==> config.mk <==
export PLATFORM = asap7
export DESIGN_NAME = auto_counter_flex
export DESIGN_NICKNAME = d
export VERILOG_FILES = /design/src/rtl/auto_counter_pkg.sv /design/src/rtl/tick_prescaler.sv /design/src/rtl/auto_counter_flex.sv
export SDC_FILE = /design/constraint.sdc
export NUM_CORES = 1
export LEC_CHECK = 0
export BUFFER_PORTS_ARGS = -buffer_cell BUFx2_ASAP7_75t_R
export CAP_MARGIN = 20
export CORE_ASPECT_RATIO = 1.4
export CORE_MARGIN = 1
export CORE_UTILIZATION = 57
export CORNER = BC
export CTS_CLUSTER_DIAMETER = 15
export CTS_CLUSTER_SIZE = 30
export DETAILED_ROUTE_END_ITERATION = 10
export GPL_TIMING_DRIVEN = 0
export PLACE_DENSITY = 0.79
export SLEW_MARGIN = 20
export SYNTH_ARGS = -nofsm -noshare
export SYNTH_HDL_FRONTEND = slang
export SYNTH_HIERARCHICAL = 1
export SYNTH_MINIMUM_KEEP_SIZE = 0
export SYNTH_SLANG_ARGS = --single-unit
==> constraint.sdc <==
# times in ps, capacitances in fF
create_clock -name clk -period 500 [get_ports clk]
set_input_delay 100 -clock clk [delete_from_list [all_inputs] [get_ports clk]]
set_output_delay 100 -clock clk [all_outputs]
set_load 1 [all_outputs]
==> src/rtl/auto_counter_pkg.sv <==
// Shared digit types, per-digit limits and helpers for the flexible auto counter.
package auto_counter_pkg;

    localparam int unsigned DIGIT_W = 4;
    localparam logic [3:0]  HEX_MAX = 4'hF;
    localparam logic [3:0]  BCD_MAX = 4'd9;

    typedef logic [DIGIT_W-1:0] digit_t;

    // Highest value a single digit may hold in the selected radix.
    function automatic digit_t digit_max(input logic bcd);
        return bcd ? BCD_MAX : HEX_MAX;
    endfunction

endpackage

==> src/rtl/tick_prescaler.sv <==
// Programmable prescaler: asserts step once every tick_div+1 enabled cycles.
module tick_prescaler #(
    parameter int unsigned DIV_BITS = 22
) (
    input  logic                clk,
    input  logic                rst,
    input  logic                enable,
    input  logic                clear_presc,
    input  logic [DIV_BITS-1:0] tick_div,
    output logic                step
);

    logic [DIV_BITS-1:0] presc_q;
    logic [DIV_BITS-1:0] presc_d;

    // >= rather than == so that lowering tick_div mid-count steps immediately.
    assign step = enable && (presc_q >= tick_div);

    always_comb begin
        presc_d = presc_q;
        if (clear_presc || step) begin
            presc_d = '0;
        end else if (enable) begin
            presc_d = presc_q + DIV_BITS'(1);
        end
    end

    always_ff @(posedge clk or posedge rst) begin
        if (rst) begin
            presc_q <= '0;
        end else begin
            presc_q <= presc_d;
        end
    end

endmodule

==> src/rtl/auto_counter_flex.sv <==
// Free-running N-digit hex/BCD display counter with prescaler, load/clear and wrap/saturate.
module auto_counter_flex
    import auto_counter_pkg::*;
#(
    parameter int unsigned NUM_DIGITS = 4,
    parameter int unsigned DIV_BITS   = 22,
    parameter bit          BCD        = 1'b0,
    parameter bit          SATURATE   = 1'b0
) (
    input  logic                            clk,
    input  logic                            rst,
    input  logic                            enable,
    input  logic                            clear,
    input  logic                            load,
    input  logic [DIGIT_W*NUM_DIGITS-1:0]   load_val,
    input  logic                            up_down,
    input  logic [DIV_BITS-1:0]             tick_div,
    output logic [DIGIT_W*NUM_DIGITS-1:0]   digits,
    output logic                            tick,
    output logic                            wrap
);

    localparam int unsigned CNT_W = DIGIT_W * NUM_DIGITS;
    localparam digit_t      DMAX  = digit_max(BCD);

    logic [CNT_W-1:0]      digits_q, digits_d;
    logic                  tick_q, tick_d;
    logic                  wrap_q, wrap_d;
    logic                  step;
    logic [CNT_W-1:0]      step_val;
    logic [CNT_W-1:0]      load_clamped;
    logic [NUM_DIGITS:0]   carry;

    tick_prescaler #(
        .DIV_BITS(DIV_BITS)
    ) u_presc (
        .clk        (clk),
        .rst        (rst),
        .enable     (enable),
        .clear_presc(clear | load),
        .tick_div   (tick_div),
        .step       (step)
    );

    // carry[i] means digit i must move; it ripples while digits sit at their limit.
    assign carry[0] = 1'b1;

    for (genvar i = 0; i < NUM_DIGITS; i++) begin : g_digit
        digit_t cur;
        digit_t nxt;
        digit_t ld;
        logic   at_lim;

        assign cur    = digits_q[i*DIGIT_W +: DIGIT_W];
        assign at_lim = up_down ? (cur == DMAX) : (cur == '0);

        always_comb begin
            nxt = cur;
            if (carry[i]) begin
                if (at_lim) begin
                    nxt = up_down ? digit_t'(0) : DMAX;
                end else begin
                    nxt = up_down ? cur + digit_t'(1) : cur - digit_t'(1);
                end
            end
        end

        assign carry[i+1] = carry[i] & at_lim;
        assign step_val[i*DIGIT_W +: DIGIT_W] = nxt;

        assign ld = load_val[i*DIGIT_W +: DIGIT_W];
        assign load_clamped[i*DIGIT_W +: DIGIT_W] = (BCD && (ld > BCD_MAX)) ? BCD_MAX : ld;
    end

    // Priority: clear > load > step > hold; tick/wrap only pulse on a step.
    always_comb begin
        digits_d = digits_q;
        tick_d   = 1'b0;
        wrap_d   = 1'b0;
        if (clear) begin
            digits_d = '0;
        end else if (load) begin
            digits_d = load_clamped;
        end else if (step) begin
            tick_d   = 1'b1;
            wrap_d   = carry[NUM_DIGITS];
            digits_d = (carry[NUM_DIGITS] && SATURATE) ? digits_q : step_val;
        end
    end

    always_ff @(posedge clk or posedge rst) begin
        if (rst) begin
            digits_q <= '0;
            tick_q   <= 1'b0;
            wrap_q   <= 1'b0;
        end else begin
            digits_q <= digits_d;
            tick_q   <= tick_d;
            wrap_q   <= wrap_d;
        end
    end

    assign digits = digits_q;
    assign tick   = tick_q;
    assign wrap   = wrap_q;

endmodule

==> results of run 1 <==
==> final cells by class <==
| class | count | share of cell area, % |
|---|---|---|
| multi-input combinational | 229 | 49.23 |
| sequential | 40 | 29.06 |
| timing repair buffer | 61 | 8.522 |
| tap | 74 | 4.135 |
| tie | 40 | 3.353 |
| inverter | 33 | 2.794 |
| buffer | 11 | 1.593 |
| clock buffer | 8 | 1.313 |
==> registers in the layout (all words and copies together) (netlist names) <==
signal / flops
tick: 1
digits: 16
wrap: 1
u_presc/presc_q: 22
==> power breakdown <==
group          switching [W]  internal, W
combinational      0.0000338    0.0000316
clock              0.0000391    0.0000275
sequential        0.00000380    0.0000757
==> through the flow <==
step	instance area (sq um)	hold WS [ps]
floorplan	44.89	40.77
global placement	51.50	42.27
detailed placement	51.50	43.20
CTS	52.18	43.57
global route	52.18	45.04
finish	52.18	43.74
==> path summary, 6_finish.rpt <==
path                                                    to  depth (start not counted)  slack [ps]                             from
hold / removal                       digits[9]$_DFFE_PP0P_                          1          44            digits[9]$_DFFE_PP0P_
setup / recovery                    digits[15]$_DFFE_PP0P_                         12         105                     tick_div[21]
min in group asynchronous            digits[7]$_DFFE_PP0P_                          2          85                              rst
hold reg to reg                      digits[9]$_DFFE_PP0P_                          1          44            digits[9]$_DFFE_PP0P_
max in group asynchronous  u_presc/presc_q[13]$_DFFE_PP0P_                          2         384                              rst
setup reg to reg                    digits[15]$_DFFE_PP0P_                         11         113  u_presc/presc_q[13]$_DFFE_PP0P_
==> cell families (layout without fill, tap and decap cells) <==
group / after synthesis / count (layout) / synth area share [%]
flops: 40 / 40 / 35.08
simple gates: 127 / 127 / 28.06
fa+ha+maj: 9 / 9 / 3.406
compound gates: 63 / 63 / 16.83
xor+xnor: 30 / 30 / 11.13
buf+inv: 44 / 113 / 5.295
other cells: 2 / 40 / 0.2024
==> per-layer routing <==
layer,global-route usage [%],part of all wire [%],up-vias
M7,0,0,-
M2,17.70,31,1887
M3,23.36,56,207
M1,-,-,1291
M5,4.121,5.2,0
M4,2.815,8.6,43
M6,0,0,0
==> cells in the final DEF (no fill, tap or decap), types with 5 or more instances in the layout <==
cell	count
OA211x2	8
AND3x1	13
OR3x1	13
OR2x2	17
TIEHIx1	40
OR4x1	16
OA21x2	6
BUFx2	77
OR5x1	11
NAND2x1	14
DFFASRHQNx1	40
AND4x1	12
OAI21x1	10
AO21x1	15
MAJx2	5
AND2x2	17
XOR2x2	11
XNOR2x2	19
INVx1	32
NOR2x1	8
==> metrics, run 1 <==
status=finished, final reports clean; DRC Markers=0; routed vias=3,428; Worst-Skew Late Latency=40 ps; relative max-transition margin=55.61%; worst slack, placed=between 60 and 70 ps; initial DRC count=62; area of the multi-input gates=~26 sq um; max-slew violations=0; Nets=469; vias in the first global route=around 3,300; Max stage delay cell, worst path=OR5x1; Clock transition at path regs=27 ps; Inserted Clock Buffers=5; CP delay by family, top=simple AND/OR/NAND/NOR gates; fin crit share=78.98%; Routed WL=910 microns; sequential area share after synthesis=between 30% and 40%; asr flop ratio synth=between 90% and 100%; Startpoint Class=primary input; drt first pass iters=4; post-detail-place hpwl=704.2 microns; Max Fanout on Critical Path=6; Die Y=12.30 microns; post-route ant nets=0; GRT Util Overall=9.936%; Area Overhead vs Synth=20.71%; Mapped Cells=315; Post-Layout Cell Count=496; Synth Area per Inst=around 0.14 sq um; Final TNS setup=0 ps; HP Class=register to register; area share of the largest cell type after synthesis=a little over a third; Power, Total=around 0.00021 W; Initial Utilization=59.36%; # Post-CTS Setup Buffers=0; CP max stage delay=approximately 45 ps; largest net degree at the start of global routing=23; PnR worst setup slack=105.1 ps; M4 routed WL=78 microns; first-pass GRT wire length=1469 microns; Post-Syn Area=between 40 and 50 sq um; worst path arrival time=421 ps; CP required=526 ps; CTS tree=built; CTS max path bufs=2; total congestion overflow=0; WL M2=~280 microns; dominant synthesized flop cell=DFFASRHQNx1; H-Tree Depth=2; Filler cells=438; Worst Skew=3.917 ps; Post-synth top cells=DFFASRHQNx1, INVx1, XNOR2x2; Synth area leaders=DFFASRHQNx1, XNOR2x2, XOR2x2, OR4x1, AND2x2; WL/cell=roughly 1.8 microns; Core Region=72.83 sq um; post-layout util=between 70% and 80%; root buffer cell=BUFx2; CTS resizes=0; Unique masters post-synth=37; Critical path buffers and inverters=2; Inst Count DP=488; TritonCTS sink count=40; Ant. Diodes=0; CP endpoint kind=register; Crit Path Class=primary input to register; most common cell in the netlist=DFFASRHQNx1; Core Rows=37; # port buffers=61; gpl congestion=0.5822; area leader, netlist=DFFASRHQNx1; Final Hold Violating Endpoints=0; max_cap viols=0; Die X=9.360 microns; Leak Pwr=27.91 nW; crit path time final=394.9 ps; Synth Register Bits=40; Synth Warn #=33; crit path cell chain=BUFx2, XNOR2x2, OR4x1, OR5x1, OR4x1, NAND3x1, AND2x2, INVx1, OR5x1, AOI22x1, AO22x1, AO33x2; RSZ-0062 raised after global routing=no; die area=~120 sq um; Post-CTS Hold Buffers=0; setup violators final=0; Peak Freq=2.532 GHz; area taken by flip-flops and latches=15.16 sq um; PwrDens=between 4000 and 5000 nW/um^2; Tightest Pin Transition=142.0 ps; M3 WL post-DR=506 microns; peak supply drop=roughly 1.1 mV; Top Ports=62; layout cell share with drive strength beyond 1=41.47%; drt via density=6.911
(Power assumes the default switching activity.)
==> inputs of run 2 (changes only) <==
--- a/config.mk
+++ b/config.mk
@@ -5,17 +5,18 @@
 export SDC_FILE = /design/constraint.sdc
 export NUM_CORES = 1
 export LEC_CHECK = 0
+export ABC_AREA = 1
 export BUFFER_PORTS_ARGS = -buffer_cell BUFx2_ASAP7_75t_R
 export CAP_MARGIN = 20
 export CORE_ASPECT_RATIO = 1.4
 export CORE_MARGIN = 1
-export CORE_UTILIZATION = 57
+export CORE_UTILIZATION = 53
 export CORNER = BC
 export CTS_CLUSTER_DIAMETER = 15
 export CTS_CLUSTER_SIZE = 30
 export DETAILED_ROUTE_END_ITERATION = 10
 export GPL_TIMING_DRIVEN = 0
-export PLACE_DENSITY = 0.79
+export PLACE_DENSITY = 0.76
 export SLEW_MARGIN = 20
 export SYNTH_ARGS = -nofsm -noshare
 export SYNTH_HDL_FRONTEND = slang
==> constraint.sdc (replaced) <==
# times in ps, capacitances in fF
create_clock -name clk -period 356 [get_ports clk]
set_input_delay 71.2 -clock clk [delete_from_list [all_inputs] [get_ports clk]]
set_output_delay 71.2 -clock clk [all_outputs]
set_load 1 [all_outputs]
==> run 2 against run 1 <==
Compared with the run above: global-route usage fell by 1.8 points; non-clock buffer count rose by 10; design area rose by 30%; first-iteration DRC count fell by 40%; synthesized cell count rose by 40%; core utilization fell by 8.4 points; sequential power rose by 50%; largest power group is now combinational logic.
==> metrics, run 2 <==
relative max-transition margin=57.23% (was 55.61%); first-pass GRT wire length=1682 microns (was 1469 microns); Synth Register Bits=40 (unchanged); HP Class=primary input to register (was register to register); layout cell share with drive strength beyond 1=35.05% (was 41.47%); total congestion overflow=0 (unchanged); worst hold path depth=3 (was 1); CP endpoint kind=register (unchanged); Die Y=14.39 microns (was 12.30 microns); dpl cell area=66.81 sq um (was 51.50 sq um); CP delay by family, top=simple AND/OR/NAND/NOR gates (unchanged); drt via density=5.872 (was 6.911); Post-synth top cells=NOR2x1, NAND2x1, INVx1 (was DFFASRHQNx1, INVx1, XNOR2x2); Inserted Clock Buffers=5 (unchanged); most common cell in the netlist=NOR2x1 (was DFFASRHQNx1); M4 usage=2.449% (was 2.815%); post-route cell area=67.62 sq um (was 52.18 sq um); Hold Slack=42.29 ps (was 43.74 ps); Final Hold Violating Endpoints=0 (unchanged); WL/cell=1.524 microns (was 1.835 microns); Max stage delay cell, worst path=DFFASRHQNx1 (was OR5x1); post-detail-place hpwl=827.1 microns (was 704.2 microns); sequential area share after synthesis=26.08% (was 35.08%); Worst-Skew Late Latency=42 ps (was 40 ps); Top Ports=62 (unchanged); TritonCTS sink count=40 (unchanged); post-layout util=63.23% (was 71.65%); peak supply drop=1.999 mV (was 1.055 mV); Peak Freq=between 3 and 4 GHz; worst path arrival time=330 ps (was 421 ps); Post-Syn Area=58.15 sq um (was 43.23 sq um); commonest cells after routing, fill and taps aside=BUFx2, NOR2x1, NAND2x1 (was BUFx2, DFFASRHQNx1, TIEHIx1); CTS max path bufs=2 (unchanged); Leak Pwr=38.69 nW (was 27.91 nW); drt first pass iters=3 (was 4); die area=156.2 sq um (was 115.2 sq um); Startpoint Class=register (was primary input); Initial Utilization=54.37% (was 59.36%); Routed WL=968 microns (was 910 microns); status=finished, final reports clean (unchanged); Crit Path Class=register to register (was primary input to register); fin crit share=84.58%; crit path time final=301.1 ps; initial DRC count=37 (was 62); Max Fanout on Critical Path=6 (unchanged); Synth area leaders=DFFASRHQNx1, NOR2x1, XOR2x2, NAND2x1, OAI21x1 (was DFFASRHQNx1, XNOR2x2, XOR2x2, OR4x1, AND2x2); DRC Markers=0 (unchanged); setup violators final=0 (unchanged); routed vias=3,729 (was 3,428); Final TNS setup=0 ps (unchanged); Critical path buffers and inverters=4 (was 2); gpl congestion=0.5446 (was 0.5822); grt M2 use=14.09% (was 17.70%); Clock transition at path regs=18 ps (was 27 ps); GRT Util Overall=8.104% (was 9.936%); Area Overhead vs Synth=16.30% (was 20.71%); Levels on crit path=14 (was 12); # port buffers=60 (was 61); Unique masters post-synth=35 (was 37); root buffer cell=BUFx4 (was BUFx2); Filler cells=593 (was 438); area share of the largest cell type after synthesis=26.08% (was 35.08%); # Post-CTS Setup Buffers=0 (unchanged); post-route ant nets=0 (unchanged); Ant. Diodes=0 (unchanged); Core Rows=45 (was 37); max reg flops=22 (unchanged); Mapped Cells=440 (was 315); area leader, netlist=DFFASRHQNx1 (unchanged); Power, Total=0.0003873 W (was 0.0002116 W); Synth Area per Inst=0.1321 sq um (was 0.1372 sq um); CTS tree=built (unchanged); leading cell type in the layout, fill and taps excluded=BUFx2 (unchanged); PwrDens=5728 nW/um^2 (was 4055 nW/um^2); RSZ-0062 raised after global routing=no (unchanged); max_cap viols=0 (unchanged); crit path cell chain=XNOR2x2, NOR2x1, NAND2x2, NOR2x2, INVx1, OAI21x1, OAI21x1, INVx1, INVx1, AO21x1, INVx1, NAND2x1, OR2x2, OAI21x1 (was BUFx2, XNOR2x2, OR4x1, OR5x1, OR4x1, NAND3x1, AND2x2, INVx1, OR5x1, AOI22x1, AO22x1, AO33x2); Synth Warn #=33 (unchanged); Core Region=106.9 sq um (was 72.83 sq um); asr flop ratio synth=100.0% (unchanged); Post-CTS Hold Buffers=0 (unchanged); Die X=10.85 microns (was 9.360 microns); Tightest Pin Transition=136.9 ps (was 142.0 ps); max-slew violations=0 (unchanged); dominant synthesized flop cell=DFFASRHQNx1 (unchanged); largest net degree at the start of global routing=23 (unchanged); GR Util M3=19.58% (was 23.36%); vias in the first global route=3,964 (was 3,347); CP required=385 ps (was 526 ps); H-Tree Depth=2 (unchanged); CTS resizes=0 (unchanged); CP max stage delay=59 ps (was 45 ps); reg2reg path depth=14 (was 11); Nets=593 (was 469); global route hottest layer=M3 (unchanged); Critical Path Most Common Cell=INVx1; Biggest register=u_presc/presc_q (unchanged); Worst Skew=2.610 ps (was 3.917 ps)
## run 2: changes by cell type in the layout (fill, tap and decap cells not counted), sizes merged, moves of 13 or more
| cell | change |
|---|---|
| INV | +20 |
| NAND2 | +49 |
| NOR2 | +80 |
| OAI21 | +21 |
| OR2 | -13 |
| OR3 | -13 |
| OR4 | -15 |
| XOR2 | +20 |
## run 2: kinds of logic (layout without fill, tap and decap cells)
kind of cell / Yosys count / count (layout) / share of synthesized area (%)
AND/OR/NAND/NOR: 191 / 191 / 33.88
AO/OA/AOI/OAI: 78 / 78 / 14.94
buffers and inverters: 75 / 142 / 9.604
XOR/XNOR: 50 / 50 / 13.94
flip-flops: 40 / 40 / 26.08
adder cells (fa/ha/maj): 4 / 4 / 1.404
other: 2 / 40 / 0.1505
## run 2: power breakdown
group          total, W  switching (W)  leakage [nW]  internal (W)
Clock          0.000111      0.0000548         0.652     0.0000562
Sequential     0.000119     0.00000970          4.09      0.000110
Combinational  0.000157      0.0000865          33.9     0.0000705
## run 2: worst paths after layout
path,startpoint,end,slack [ps]
min in group asynchronous,rst,digits[6]$_DFFE_PP0P_,54
hold reg to reg,digits[9]$_DFFE_PP0P_,digits[9]$_DFFE_PP0P_,44
max in group asynchronous,rst,u_presc/presc_q[16]$_DFFE_PP0P_,271
setup / recovery,u_presc/presc_q[18]$_DFFE_PP0P_,digits[7]$_DFFE_PP0P_,55
hold / removal,load_val[3],digits[3]$_DFFE_PP0P_,42
setup reg to reg,u_presc/presc_q[18]$_DFFE_PP0P_,digits[7]$_DFFE_PP0P_,55
## run 2: cell type report
class	count	area, sq um	share of cell area (%)
Tap cell	90	2.624	3.881
Clock buffer	7	0.8165	1.207
Timing Repair Buffer	60	4.374	6.468
Buffer	22	3.062	4.528
Sequential cell	40	15.16	22.42
Multi-Input combinational cell	323	37.31	55.17
Inverter	53	2.522	3.730
Tie cell	40	1.750	2.587
## run 2: routing by layer
layer,vias up,wire (microns)
M7,-,0
M6,0,0
M5,0,37
M4,37,60
M3,145,558
M2,2020,311
M1,1527,-
## run 2: stage by stage
step                setup WS (ps)  cells
floorplan                   67.23    478
global placement            31.01    628
detailed placement          29.66    628
CTS                         56.12    635
global route                41.46    635
finish                      54.88    635
## run 2: worst reg2reg max path: cells and delay by family (launching register included)
kind / cells / stage delay [ps]
buffers and inverters: 4 / 67
DFF: 1 / 59
and+or+nand+nor: 5 / 74
AOI/OAI and AO/OA: 4 / 56
xor gates and xnor gates: 1 / 33
==> inputs of run 3 (changes only) <==
--- a/config.mk
+++ b/config.mk
@@ -10,13 +10,13 @@
 export CAP_MARGIN = 20
 export CORE_ASPECT_RATIO = 1.4
 export CORE_MARGIN = 1
-export CORE_UTILIZATION = 53
+export CORE_UTILIZATION = 59
 export CORNER = BC
 export CTS_CLUSTER_DIAMETER = 15
 export CTS_CLUSTER_SIZE = 30
 export DETAILED_ROUTE_END_ITERATION = 10
 export GPL_TIMING_DRIVEN = 0
-export PLACE_DENSITY = 0.76
+export PLACE_DENSITY = 0.8
 export SLEW_MARGIN = 20
 export SYNTH_ARGS = -nofsm -noshare
 export SYNTH_HDL_FRONTEND = slang
==> constraint.sdc (replaced) <==
# times in ps, capacitances in fF
create_clock -name clk -period 298 [get_ports clk]
set_input_delay 59.6 -clock clk [delete_from_list [all_inputs] [get_ports clk]]
set_output_delay 59.6 -clock clk [all_outputs]
set_load 1 [all_outputs]
==> run 3 against run 2 <==
Compared with the run above: global-route usage rose by 0.83 points; clock skew up 1.1 ps; via count up 1.7%; fmax rose by 5.9%; worst setup slack lost 41 ps; largest power group unchanged; highest routed layer unchanged.
==> metrics, run 3 (synthesized netlist as in run 2, its figures left out) <==
CTS max path bufs=2 (unchanged); Worst Skew=3.712 ps (was 2.610 ps); TritonCTS sink count=40 (unchanged); status=finished, final reports clean (unchanged); post-route ant nets=0 (unchanged); Initial Utilization=60.22% (was 54.37%); die area=142.8 sq um (was 156.2 sq um); # port buffers=60 (unchanged); Core Region=96.55 sq um (was 106.9 sq um); max-slew violations=0 (unchanged); post-detail-place hpwl=816.4 microns (was 827.1 microns); Core Rows=43 (was 45); RSZ-0062 raised after global routing=no (unchanged); Nets=595 (was 593); sequential share of power=30.2% (was 30.8%); Clock transition at path regs=21 ps (was 18 ps); DRC Markers=0 (unchanged); Leak Pwr=39.20 nW (was 38.69 nW); vias in the first global route=3,913 (was 3,964); Ant. Diodes=0 (unchanged); Inserted Clock Buffers=5 (unchanged); Final TNS setup=0 ps (unchanged); drt first pass iters=4 (was 3); share of power burned in combinational logic=39.9% (was 40.5%); initial DRC count=61 (was 37); HP Class=primary input to register (unchanged); first-pass GRT wire length=1680 microns (was 1682 microns); Filler cells=548 (was 593); CP endpoint kind=register (unchanged); WL/cell=1.539 microns (was 1.524 microns); Crit Path Class=register to register (unchanged); power share of the clock group=29.9% (was 28.7%); layout cell share with drive strength beyond 1=35.77% (was 35.05%); CP required=330 ps (was 385 ps); Max Fanout on Critical Path=6 (unchanged); Post-CTS Hold Buffers=0 (unchanged); drt via density=5.984 (was 5.872); Biggest register=u_presc/presc_q (unchanged); max_cap viols=0 (unchanged); Sw Pwr=0.0001891 W (was 0.0001510 W); CTS tree=built (unchanged); Die X=10.39 microns (was 10.85 microns); H-Tree Depth=2 (unchanged); Hold Slack=28.27 ps (was 42.29 ps); relative max-transition margin=56.59% (was 57.23%); root buffer cell=BUFx4 (unchanged); Inst Count DP=624 (was 628); Pint=0.0002817 W (was 0.0002362 W); Tightest Pin Transition=138.9 ps (was 136.9 ps); Final Hold Violating Endpoints=0 (unchanged); total congestion overflow=0 (unchanged); Post-Layout Cell Count=634 (was 635); PwrDens=6941 nW/um^2 (was 5728 nW/um^2); commonest cells after routing, fill and taps aside=NOR2x1, BUFx2, NAND2x1 (was BUFx2, NOR2x1, NAND2x1); gpl congestion=0.5302 (was 0.5446); setup violators final=0 (unchanged); worst path arrival time=316 ps (was 330 ps); routed vias=3,794 (was 3,729); Routed WL=976 microns (was 968 microns); Top Ports=62 (unchanged); Sw Share=40.17% (was 38.99%); GRT Util Overall=8.930% (was 8.104%); fin crit share=95.38% (was 84.58%); crit path time final=284.2 ps (was 301.1 ps); Peak Freq=3.518 GHz (was 3.321 GHz); Area Overhead vs Synth=16.68% (was 16.30%); largest net degree at the start of global routing=23 (unchanged); max reg flops=22 (unchanged); peak supply drop=3.051 mV (was 1.999 mV); Die Y=13.75 microns (was 14.39 microns); Worst-Skew Late Latency=44 ps (was 42 ps); Startpoint Class=register (unchanged)
## run 3: changes by cell type in the layout (fill, tap and decap cells not counted), sizes merged
cell	change
BUF	+1
INV	+2
## run 3: what timing repair did
| action | 4_1_cts | 5_1_grt |
|---|---|---|
| endpoints found under the setup margin | 1 | 1 |
| setup buffers | 2 | 0 |
| gates resized for setup | 0 | 2 |
## run 3: path summary, 6_finish.rpt
kind / start / slack, ps / depth (start not counted) / endpoint
max in group asynchronous: rst / 226 / 2 / u_presc/presc_q[16]$_DFFE_PP0P_
setup / recovery: u_presc/presc_q[10]$_DFFE_PP0P_ / 14 / 16 / digits[7]$_DFFE_PP0P_
hold reg to reg: digits[9]$_DFFE_PP0P_ / 43 / 1 / digits[9]$_DFFE_PP0P_
min in group asynchronous: rst / 42 / 2 / digits[7]$_DFFE_PP0P_
setup reg to reg: u_presc/presc_q[10]$_DFFE_PP0P_ / 14 / 16 / digits[7]$_DFFE_PP0P_
hold / removal: load_val[6] / 28 / 3 / digits[6]$_DFFE_PP0P_
## run 3: metrics by stage
step | setup WS (ps) | utilization [%] | total power, W | instance area [sq um]
after floorplan | 20.83 | - | 0.0002945 | 59.81
after detailed placement | -17.83 | 69.07 | 0.0003340 | 66.69
after global placement | -14.18 | 69.07 | 0.0003318 | 66.69
after CTS | 0.5022 | 70.19 | 0.0004730 | 67.77
final | 13.78 | 70.27 | 0.0004709 | 67.84
after global routing | 3.002 | 70.27 | 0.0004867 | 67.84
## run 3: metal layers
metal | wire length (microns) | global-route usage, %
M3 | 555 | 21.26
M6 | 0 | 0
M7 | 0 | 0
M5 | 43 | 3.180
M2 | 305 | 15.71
M4 | 71 | 2.674
## run 3: worst max-delay path, stage by stage, from the launching register on
cell and delay, ps:
DFFASRHQNx1 44, BUFx6f 18, XOR2x2 27, NAND2x2 9, INVx2 6, NAND2x1 7, NOR2x1 10, NAND2x1 8
NOR2x1 9, OAI21x1 12, INVx1 19, INVx2 15, AO21x1 21, INVx1 21, NAND2x2 14, OR2x2 20
OAI21x1 8
## run 3: layout make-up
class | instances | area [sq um] | area share (%)
Clock buffer | 6 | 0.7436 | 1.096
Multi-Input combinational cell | 323 | 37.37 | 55.08
Inverter | 53 | 2.537 | 3.740
Timing Repair Buffer | 62 | 4.549 | 6.705
Clock inverter | 2 | 0.1604 | 0.2364
Tie cell | 40 | 1.750 | 2.579
Tap cell | 86 | 2.508 | 3.697
Buffer | 22 | 3.062 | 4.513
Sequential cell | 40 | 15.16 | 22.35
## run 3: power groups by stage
stage / Sequential [W] / Combinational [W] / Clock, W
floorplan: 0.000145 / 0.000150 / 0
global placement: 0.000146 / 0.000186 / 0
detailed placement: 0.000146 / 0.000188 / 0
CTS: 0.000142 / 0.000188 / 0.000142
global route: 0.000143 / 0.000197 / 0.000147
finish: 0.000142 / 0.000188 / 0.000141
